## config.mk

```make
export PLATFORM = asap7
export DESIGN_NAME = beat_sequencer
export DESIGN_NICKNAME = d
export VERILOG_FILES = /design/src/rtl/beat_seq_pkg.sv /design/src/rtl/edge_sync.sv /design/src/rtl/beat_sequencer.sv
export SDC_FILE = /design/constraint.sdc
export NUM_CORES = 1
export LEC_CHECK = 0
export BUFFER_PORTS_ARGS = -buffer_cell BUFx2_ASAP7_75t_R
export CAP_MARGIN = 15
export CORE_MARGIN = 1
export CORE_UTILIZATION = 61
export CORNER = WC
export CTS_CLUSTER_SIZE = 12
export DETAILED_ROUTE_END_ITERATION = 12
export PLACE_DENSITY_LB_ADDON = 0.12
export RECOVER_POWER = 25
export SLEW_MARGIN = 20
export SYNTH_ARGS = -nofsm -noshare
export SYNTH_HDL_FRONTEND = slang
export SYNTH_SLANG_ARGS = --single-unit
```

## constraint.sdc

```tcl
# times in ps, capacitances in fF
create_clock -name clk22 -period 910 [get_ports clk22]
set_clock_uncertainty 5 [all_clocks]
set_input_delay 45.5 -clock clk22 [delete_from_list [all_inputs] [get_ports clk22]]
set_output_delay 45.5 -clock clk22 [all_outputs]
set_load 1 [all_outputs]
```

## src/rtl/beat_seq_pkg.sv

```systemverilog
// rtl/beat_seq_pkg.sv - shared state encoding and width defaults for beat_sequencer
package beat_seq_pkg;

    localparam int DEF_BEAT_W  = 12;
    localparam int DEF_TEMPO_W = 3;
    localparam int DEF_TRK_W   = 2;

    typedef enum logic [1:0] {
        S_IDLE  = 2'd0,
        S_PLAY  = 2'd1,
        S_PAUSE = 2'd2,
        S_FADE  = 2'd3
    } seq_state_t;

    // States in which the tone path is audible.
    function automatic logic is_sounding(input seq_state_t s);
        return (s == S_PLAY) || (s == S_FADE);
    endfunction

endpackage

```

## src/rtl/edge_sync.sv

```systemverilog
// rtl/edge_sync.sv - 2-flop synchroniser plus one-cycle rising-edge pulse
module edge_sync (
    input  logic clk22,
    input  logic rst,
    input  logic d,
    output logic pulse
);

    // sh[0], sh[1] are the synchroniser; sh[2] is the previous synchronised level.
    logic [2:0] sh;

    always_ff @(posedge clk22 or posedge rst) begin
        if (rst) begin
            sh <= 3'b000;
        end else begin
            sh <= {sh[1:0], d};
        end
    end

    assign pulse = sh[1] & ~sh[2];

endmodule

```

## src/rtl/beat_sequencer.sv

```systemverilog
// rtl/beat_sequencer.sv - transport controller driving beat index, enable and volume; BEAT_SEQ_FADE_OUT_EN adds stop fade-out
module beat_sequencer
    import beat_seq_pkg::*;
#(
    parameter int BEAT_W  = DEF_BEAT_W,
    parameter int TEMPO_W = DEF_TEMPO_W,
    parameter int TRK_W   = DEF_TRK_W
) (
    input  logic               clk22,
    input  logic               rst,
    input  logic               play_req,
    input  logic               pause_req,
    input  logic               stop_req,
    input  logic               loop_en,
    input  logic [TRK_W-1:0]   track_sel,
    input  logic [BEAT_W-1:0]  track_len,
    input  logic [TEMPO_W-1:0] tempo,
    input  logic [1:0]         vol_set,
    output logic [BEAT_W-1:0]  ibeat_num,
    output logic               en,
    output logic [1:0]         volume,
    output logic [TRK_W-1:0]   track_id,
    output logic               playing,
    output logic               wrap,
    output logic               done
);

    logic play_p, pause_p, stop_p;

    edge_sync u_play_sync  (.clk22(clk22), .rst(rst), .d(play_req),  .pulse(play_p));
    edge_sync u_pause_sync (.clk22(clk22), .rst(rst), .d(pause_req), .pulse(pause_p));
    edge_sync u_stop_sync  (.clk22(clk22), .rst(rst), .d(stop_req),  .pulse(stop_p));

    seq_state_t         state, state_n;
    logic [BEAT_W-1:0]  len_q, len_n, beat_n;
    logic [TEMPO_W-1:0] tick_cnt, tick_n;
    logic [TRK_W-1:0]   trk_n;
    logic [1:0]         vol_n;
    logic               en_n, wrap_n, done_n;
    logic               tick_hit, advance, to_idle;
`ifdef BEAT_SEQ_FADE_OUT_EN
    logic               fade_exit, fade_exit_n;
`endif

    always_comb begin
        state_n  = state;
        beat_n   = ibeat_num;
        en_n     = en;
        vol_n    = volume;
        trk_n    = track_id;
        len_n    = len_q;
        tick_n   = tick_cnt;
        wrap_n   = 1'b0;
        done_n   = 1'b0;
        to_idle  = 1'b0;
        advance  = 1'b0;
`ifdef BEAT_SEQ_FADE_OUT_EN
        fade_exit_n = 1'b0;
`endif
        // >= so a tempo lowered below the running count fires at once instead of wrapping.
        tick_hit = (tick_cnt >= tempo);

        case (state)
            S_IDLE: begin
                en_n   = 1'b0;
                beat_n = '0;
                vol_n  = 2'd0;
                if (play_p) begin
                    state_n = S_PLAY;
                    trk_n   = track_sel;
                    len_n   = track_len;
                    tick_n  = '0;
                    en_n    = 1'b1;
                    vol_n   = vol_set;
                end
            end
            S_PLAY: begin
                if (stop_p) begin
`ifdef BEAT_SEQ_FADE_OUT_EN
                    state_n     = S_FADE;
                    fade_exit_n = (volume == 2'd0);
`else
                    to_idle = 1'b1;
`endif
                end else if (pause_p) begin
                    state_n = S_PAUSE;
                    en_n    = 1'b0;
                end else begin
                    vol_n   = vol_set;
                    advance = tick_hit;
                    tick_n  = tick_hit ? '0 : tick_cnt + TEMPO_W'(1);
                end
            end
            S_PAUSE: begin
                if (stop_p) begin
                    to_idle = 1'b1;
                end else if (pause_p || play_p) begin
                    state_n = S_PLAY;
                    en_n    = 1'b1;
                    vol_n   = vol_set;
                end
            end
`ifdef BEAT_SEQ_FADE_OUT_EN
            S_FADE: begin
                if (stop_p) begin
                    to_idle = 1'b1;
                end else if (play_p) begin
                    state_n = S_PLAY;
                    vol_n   = vol_set;
                end else if (fade_exit) begin
                    to_idle = 1'b1;
                end else if (tick_hit) begin
                    tick_n = '0;
                    if (volume == 2'd0) begin
                        to_idle = 1'b1;
                    end else begin
                        vol_n   = volume - 2'd1;
                        advance = 1'b1;
                    end
                end else begin
                    tick_n = tick_cnt + TEMPO_W'(1);
                end
            end
`endif
            default: to_idle = 1'b1;
        endcase

        if (advance) begin
            if (ibeat_num < len_q) begin
                beat_n = ibeat_num + BEAT_W'(1);
            end else begin
                beat_n = '0;
                if (loop_en) begin
                    wrap_n = 1'b1;
                end else begin
                    done_n  = 1'b1;
                    to_idle = 1'b1;
                end
            end
        end

        if (to_idle) begin
            state_n = S_IDLE;
            en_n    = 1'b0;
            beat_n  = '0;
            vol_n   = 2'd0;
        end
    end

    always_ff @(posedge clk22 or posedge rst) begin
        if (rst) begin
            state     <= S_IDLE;
            ibeat_num <= '0;
            en        <= 1'b0;
            volume    <= 2'd0;
            track_id  <= '0;
            wrap      <= 1'b0;
            done      <= 1'b0;
            tick_cnt  <= '0;
            len_q     <= '0;
        end else begin
            state     <= state_n;
            ibeat_num <= beat_n;
            en        <= en_n;
            volume    <= vol_n;
            track_id  <= trk_n;
            wrap      <= wrap_n;
            done      <= done_n;
            tick_cnt  <= tick_n;
            len_q     <= len_n;
        end
    end

`ifdef BEAT_SEQ_FADE_OUT_EN
    always_ff @(posedge clk22 or posedge rst) begin
        if (rst) begin
            fade_exit <= 1'b0;
        end else begin
            fade_exit <= fade_exit_n;
        end
    end
`endif

    assign playing = is_sounding(state);

endmodule

```

==> metrics list, run 1 <==
- The flow ran to the end, and the final reports show no timing, DRC or antenna violations.
- Sequential fraction of design power: about two fifths
* Mapped Cells: approximately 250
- In this run the count of I/O pins placed on the die edge is 45.
* Via count of the first global-routing pass: between 2k and 2.5k
* Fraction of the yosys area taken by sequential cells: between 40% and 50%
* Final hold slack: between 5 and 6 ps
- The biggest area contributor in the post-synthesis netlist is DFFASRHQNx1.
- In the post-synthesis netlist, the cell with the most instances is DFFASRHQNx1.
- The critical path in this run is classified as flip-flop to flip-flop.
- In this run the biggest area consumer among cell types represents a little under half of the synthesized area.
- Together, buffers and inverters on the worst path number 1.
* Area growth from synthesis to final layout: 23.18%
- Total negative setup slack: 0 ps
- Clk buf depth: 2
* Critical Path Start Type: flip-flop
- At the pin with the least slew margin, the transition time is ~230 ps.
- In the synthesized netlist the dominant register cell turns out to be DFFASRHQNx1.
* Clock Sinks: 45
- Share of layout cells above drive strength 1: 39.72%
* Largest incremental delay on the critical path: about 170 ps
- Combinational fraction of design power: 44.1%
- Final Hold Violating Endpoints: 0
- Clock tree synthesis inserted a total of 5 buffers.
* Fraction of the core area covered by cells at the end of the flow: between 70% and 80%
- Once detail routing completed, the nets flagged for antenna violations numbered 0.
- Data on the critical path is required at its endpoint by between 900 and 1000 ps.
* HPWL after DPL: 480.3 um
* Total of buffers placed on input and output ports: 44
- First-pass GRT wire length: roughly 1.1 mm
- M4 Routed Length: 69 um
- Across the run, the number of max-cap violations was 0.
- In this run the worst hold path is classified as primary input to flip-flop.
* Data arrival, critical path: approximately 600 ps
- The later pin in the worst-skew pair is clocked with a latency of between 80 and 90 ps.
- The clock network accounts for 14.6% of the total power.
* Type of element capturing the critical path: flip-flop
* Switching part of the total: 36.62%
- Dividing the synthesized area by the synthesized cell count gives between 0.1 and 0.15 um2.
* Starting Density: between 60% and 70%
- Once the clock tree was built, the resizer swapped 0 gates to a different size.
- Setup Fix Bufs, Post-CTS: 0
- Die outline width: around 10 um
* Static leakage power: 440.3 nW
* Combined global-route utilization of all metal layers: 8.574%
- In this run the core area contains 28 standard-cell rows.
- Most numerous cell types in the synthesized netlist: DFFASRHQNx1, INVx1, OA21x2, AO21x1, AND2x2
- Final worst-path cycle share: 59.87%
- The cell family contributing the most delay on the critical path is flip-flops.
- For this block, the via count after detailed routing is between 2k and 3k.
* Post-layout nets: 384
- Cell-internal power: 0.00009908 W
- Yosys attributes the largest share of cell area to DFFASRHQNx1, OA21x2, INVx1.
* Die Ht: around 9.7 um
- CTS H-tree depth: 2
- The region available for standard cell placement spans approximately 58 um2.
- M3 routed wirelength: about 320 um
* Net switching power: roughly 0.000058 W
- Global routing finished with a remaining overflow of 0.
- After detailed routing, the number of vias per cell comes to slightly above 6.
- Worst IR Drop VDD: between 800 and 900 uV
- The first routing iteration left 30 violations.
- Setup repair after global routing left no endpoint under its margin.
- Average wire per cell in the routed design: 1.565 um
* Synth Warn #: 1
- For this run, design rule violations remaining after detail routing come to 0.
- TritonCTS built the clock tree.
* Ant diodes: 0
- The synthesized design contains between 40 and 50 register bits.
* Hold-fix buffer count after cts: 27
- Root buffer cell: BUFx2
* Pin count of the biggest net entering global routing: 30
* Placer Congestion: between 0.5 and 0.6
- Synthesized cell area: approximately 36 um2
- Number of setup violations in the final report: 0
- Slowest-stage cell, CP: DFFASRHQNx1
- Post-synth ARST share: between 90% and 100%
- Timing would allow up to 1835 MHz.
- Final Critical Period: roughly 540 ps
- For this design the ratio of total power to cell area is ~3500 mW/mm2.
- Counting distinct cell types in the post-synthesis netlist gives 36.
* Max-slew violations: 0
- Clk slew on worst S/H paths: 64 ps
- Total iterations of the first detailed-routing run: 3
- CP Max Fanout: 16
- Worst rel slew slack: around 28%
- Traced cell by cell, the critical path runs through INVx1, AO211x2, OA31x2, OR4x1, OAI21x1, AND3x2.
- For this block, the routed nets add up to 651 um of wire.
* Area enclosed by the die boundary: 94.46 um2
- Overall power consumption after layout is estimated at between 0.00015 and 0.0002 W.
- Post-route M2 wirelength: around 240 um
## metrics by stage
step	std cells	setup WS, ps	instance area [um2]
CTS	414	370.7	44.66
detailed placement	379	377.8	42.01
floorplan	290	453.2	38.27
global placement	379	384.3	42.01
finish	416	365.1	44.78
global route	416	352.1	44.78
## registers in the layout (all words and copies together) (netlist names)
| signal | count |
|---|---|
| state | 2 |
| ibeat_num | 12 |
| u_play_sync.sh | 3 |
| u_stop_sync.sh | 3 |
| tick_cnt | 3 |
| u_pause_sync.sh | 3 |
| wrap | 1 |
| len_q | 12 |
| volume | 2 |
| track_id | 2 |
| en | 1 |
| done | 1 |
## worst register-to-register path: cells and delay by family (launching register included)
kind	cells	stage delay, ps
compound gates	3	141
buf+inv	1	75
flops	1	173
simple gates	2	128
## logic make-up (layout without fill, tap and decap cells)
| kind of cell | count (synthesis) | count (layout) | share of synthesized area (%) |
|---|---|---|---|
| buffers and inverters | 57 | 127 | 8.825 |
| and+or+nand+nor | 54 | 54 | 14.28 |
| DFF | 45 | 45 | 46.93 |
| AOI/OAI and AO/OA | 77 | 77 | 24.31 |
| xor gates and xnor gates | 12 | 12 | 5.535 |
| other | 1 | 45 | 0.1203 |
## layout by cell type, fill, tap and decap left out, drive strengths merged, types with 4 or more instances in the layout
cell	synthesis	routed
BUF	12	81
INV	45	46
DFFASRHQN	45	45
TIEHI	1	45
OA21	21	21
AO21	21	21
AND2	14	14
XNOR2	11	11
NAND2	10	10
AND3	8	8
AOI22	7	7
OA211	7	7
OR3	6	6
AO22	5	5
NOR2	4	4
AO32	4	4
OR4	4	4
OAI21	4	4
## worst paths after layout
path | start | end | slack [ps] | cells after the start
worst max-delay path | state[1] | ibeat_num[4] | 365 | 6
worst min-delay path | track_len[2] | len_q[2] | 6 | 3
worst max register to register | state[1] | ibeat_num[4] | 365 | 6
worst min register to register | u_play_sync.sh[0] | u_play_sync.sh[1] | 62 | 1
max in group asynchronous | rst | ibeat_num[8] | 654 | 5
min in group asynchronous | rst | tick_cnt[1] | 48 | 4
## area by class of cell
type,count,area (um2)
Tie cell,45,1.968
Multi-Input combinational cell,143,16.04
Clock buffer,7,0.6124
Timing Repair Buffer,74,5.395
Sequential cell,45,17.06
Fill cell,314,13.19
Tap cell,56,1.633
Inverter,45,1.997
Clock inverter,1,0.07290
## power by group through the flow
| stage | Clock, W | Combinational (W) | Sequential [W] |
|---|---|---|---|
| 2_1_floorplan | 0 | 0.0000662 | 0.0000625 |
| 3_3_place_gp | 0 | 0.0000664 | 0.0000658 |
| 3_5_place_dp | 0 | 0.0000671 | 0.0000660 |
| 4_1_cts | 0.0000230 | 0.0000689 | 0.0000648 |
| 5_1_grt | 0.0000241 | 0.0000727 | 0.0000658 |
| 6_report | 0.0000229 | 0.0000693 | 0.0000648 |
## metal layers
metal / part of all wire (%) / global-route usage (%) / vias to the layer above
M7: 0 / 0 / -
M6: 0 / 0 / 0
M1: - / - / 993
M2: 36 / 19.01 / 1389
M3: 50 / 16.96 / 166
M5: 3.4 / 2.990 / 0
M4: 11 / 2.995 / 31
Power figures use the tool's default switching activity.
==> run 2: changes to the inputs <==
--- a/config.mk
+++ b/config.mk
@@ -8,7 +8,7 @@
 export BUFFER_PORTS_ARGS = -buffer_cell BUFx2_ASAP7_75t_R
 export CAP_MARGIN = 15
 export CORE_MARGIN = 1
-export CORE_UTILIZATION = 61
+export CORE_UTILIZATION = 52
 export CORNER = WC
 export CTS_CLUSTER_SIZE = 12
 export DETAILED_ROUTE_END_ITERATION = 12
==> constraint.sdc (replaced) <==
# times in ps, capacitances in fF
create_clock -name clk22 -period 480 [get_ports clk22]
set_clock_uncertainty 5 [all_clocks]
set_input_delay 24 -clock clk22 [delete_from_list [all_inputs] [get_ports clk22]]
set_output_delay 24 -clock clk22 [all_outputs]
set_load 1 [all_outputs]
==> metrics list, run 2 (synthesis results as in run 1) <==
- Buffers plus inverters on the worst setup path: 0 (was 1)
- Worst skew pair latency: 83 ps (was 84 ps)
- The routed wire length is 701 um (was 651 um).
* Critical path required time: 555 ps (was 965 ps)
- The capturing element type of the critical path was a flip-flop (unchanged).
- Starting Density: 53.96% (was 62.70%)
* Type of the tightest min-delay check: primary input to flip-flop (unchanged)
* Average wire per cell in the routed design: 1.544 um (was 1.565 um)
* Violations in the final reports: slew limit
- The standard-cell row count was 30 (was 28).
- The startpoint-to-endpoint class of the critical path is flip-flop to flip-flop (unchanged).
- Area growth from synthesis to final layout: 30.45% (was 23.18%)
- Via count of the first global-routing pass: 2634 (was 2416)
* Final worst-path cycle share: 96.32% (was 59.87%)
* Final Hold Violating Endpoints: 0 (unchanged)
* Status: complete, but fails checks (was finished, final reports clean)
- The total chip power came to 0.0003061 W (was 0.0001570 W).
* Root buffer cell: BUFx2 (unchanged)
* Placer Congestion: 0.5789 (was 0.5428)
- Die outline width: 10.36 um (was 9.719 um)
- Unrepaired setup endpoints after global routing: no (unchanged)
- The post-CTS setup buffer count came to 0 (unchanged).
- Quantity of gates resized following cts: 0 (unchanged)
- Number of vias in the routed layout: 2696 (was 2579)
- Ant diodes: 0 (unchanged)
* Final Instance Count excl. Fillers: 454 (was 416)
* Count of maximum capacitance violations: 0 (unchanged)
- The initial detailed-routing violation count is 38 (was 30).
- The count of buffers inserted at the top-level ports is 44 (unchanged).
- The minimum hold slack is 9.047 ps (was 5.502 ps).
- Top Registers: ibeat_num (12), len_q (12) (unchanged).
- Cell area after placement: 43.30 um2 (was 42.01 um2)
* Clock Sinks: 45 (unchanged)
- Area enclosed by the die boundary: 107.3 um2 (was 94.46 um2)
* CP Max Fanout: 11 (was 16)
- DRC violations left: 0 (unchanged)
- The cell class contributing the biggest share of worst-path delay was compound AO/OA/AOI/OAI gates (was flip-flops).
- The clock buffer count from CTS came to 5 (unchanged).
* Largest incremental delay on the critical path: 131 ps (was 173 ps)
- Worst IR Drop VDD: 1510 uV (was 829.1 uV)
* Static leakage power: 481.1 nW (was 440.3 nW)
* Data arrival, critical path: 537 ps (was 599 ps)
- The total instance count after detailed placement came to 399 (was 379).
* Worst rel slew slack: -14.66% (was 28.06%)
- Worst-Margin Slew: 366.9 ps (was 230.2 ps)
- Post-layout nets: 418 (was 384)
- The global-route total usage across every layer is 8.350% (was 8.574%).
* Final Critical Period: 462.3 ps (was 544.9 ps)
* Die Ht: 10.36 um (was 9.719 um)
- The post-route cell area was 47.41 um2 (was 44.78 um2).
* Clk slew on worst S/H paths: 65 ps (was 64 ps)
* Filler Cell Count: 373 (was 314)
* I/O Pins: 45 (unchanged)
- Total congestion overflow after global routing: 0 (unchanged)
- CTS tree: done (unchanged)
- The kind of start point of the critical path is a flip-flop (unchanged).
* Cell breakdown of the critical path: XNOR2x1, AND4x2, AND5x2, AOI22x1, AO31x2, OA211x2 (was INVx1, AO211x2, OA31x2, OR4x1, OAI21x1, AND3x2)
- Max-slew violations: 29 (was 0)
- The length of the first detailed-routing pass in iterations is 3 (unchanged).
- The clock tree buffer depth came to 2 (unchanged).
- The core box area was 67.36 um2 (was 57.97 um2).
* Timing-limited maximum frequency: 2163 MHz (was 1835 MHz)
- The half-perimeter wire length of the detailed placement result was 510.6 um (was 480.3 um).
- Remaining antenna violation count after routing: 0 (unchanged)
- The global-route wire length before repair is 1.179 mm (was 1.063 mm).
- Commonest non-fill, non-tap cells in the layout: BUFx2, DFFASRHQNx1, TIEHIx1, INVx1, OA21x2 (unchanged).
* Total negative setup slack: 0 ps (unchanged)
- The largest net degree at the start of global routing is 29 (was 30).
* Areal power density over the cells: 6455 mW/mm2 (was 3507 mW/mm2)
* Hold-fix buffer count after cts: 46 (was 27)
- The H-tree depth was 2 (unchanged).
- Via-per-instance ratio: 5.938 (was 6.200)
* Slowest-stage cell, CP: DFFASRHQNx1 (unchanged)
- The commonest non-fill, non-tap cell in the layout was BUFx2 (unchanged).
- Number of setup violations in the final report: 0 (unchanged)
- The share of final-layout standard cells stronger than drive strength 1 was 45.18% (was 39.72%).
==> run 2: area by class of cell <==
type / instances / area (um2) / area share [%]
Tie cell: 45 / 1.968 / 4.151
Tap cell: 60 / 1.750 / 3.690
Timing Repair Buffer: 108 / 7.888 / 16.64
Multi-Input combinational cell: 143 / 16.04 / 33.83
Sequential cell: 45 / 17.06 / 35.98
Clock inverter: 2 / 0.1604 / 0.3383
Clock buffer: 6 / 0.5395 / 1.138
Inverter: 45 / 2.012 / 4.244
==> run 2: power by group <==
group	internal (W)	switching (W)	leakage (nW)
clock network	0.0000156	0.0000286	10.5
logic	0.0000779	0.0000665	369
registers	0.0000997	0.0000174	101
total	0.000193	0.000112	481
==> run 2: per-stage QoR <==
stage | util (%) | setup slack (ps)
after floorplan | - | 23.20
after global placement | 64.29 | 28.22
after detailed placement | 64.29 | 25.61
after CTS | 70.30 | 13.92
after global routing | 70.39 | 6.533
final | 70.39 | 17.67
==> run 2: tightest hold or removal path, stage by stage <==
cell	delay, ps
BUFx2	23
BUFx2	26
BUFx2	26
OA21x2	34
==> run 2: routing by layer <==
layer / GRT usage, % / wire length, um / up-vias
M7: 0 / 0 / -
M6: 0 / 0 / 0
M5: 2.398 / 22 / 0
M4: 2.826 / 57 / 24
M3: 17.19 / 344 / 113
M2: 18.32 / 276 / 1499
M1: - / - / 1060
==> run 2: final timing paths <==
kind                               startpoint                  to  slack (ps)  cells past startpoint
hold reg to reg            u_pause_sync.sh[0]  u_pause_sync.sh[1]          60                      1
setup / recovery                 ibeat_num[9]        ibeat_num[8]          18                      6
min in group asynchronous                 rst         tick_cnt[1]          72                      4
setup reg to reg                 ibeat_num[9]        ibeat_num[8]          18                      6
max in group asynchronous                 rst        ibeat_num[7]         214                      5
hold / removal                   track_len[8]            len_q[8]           9                      4
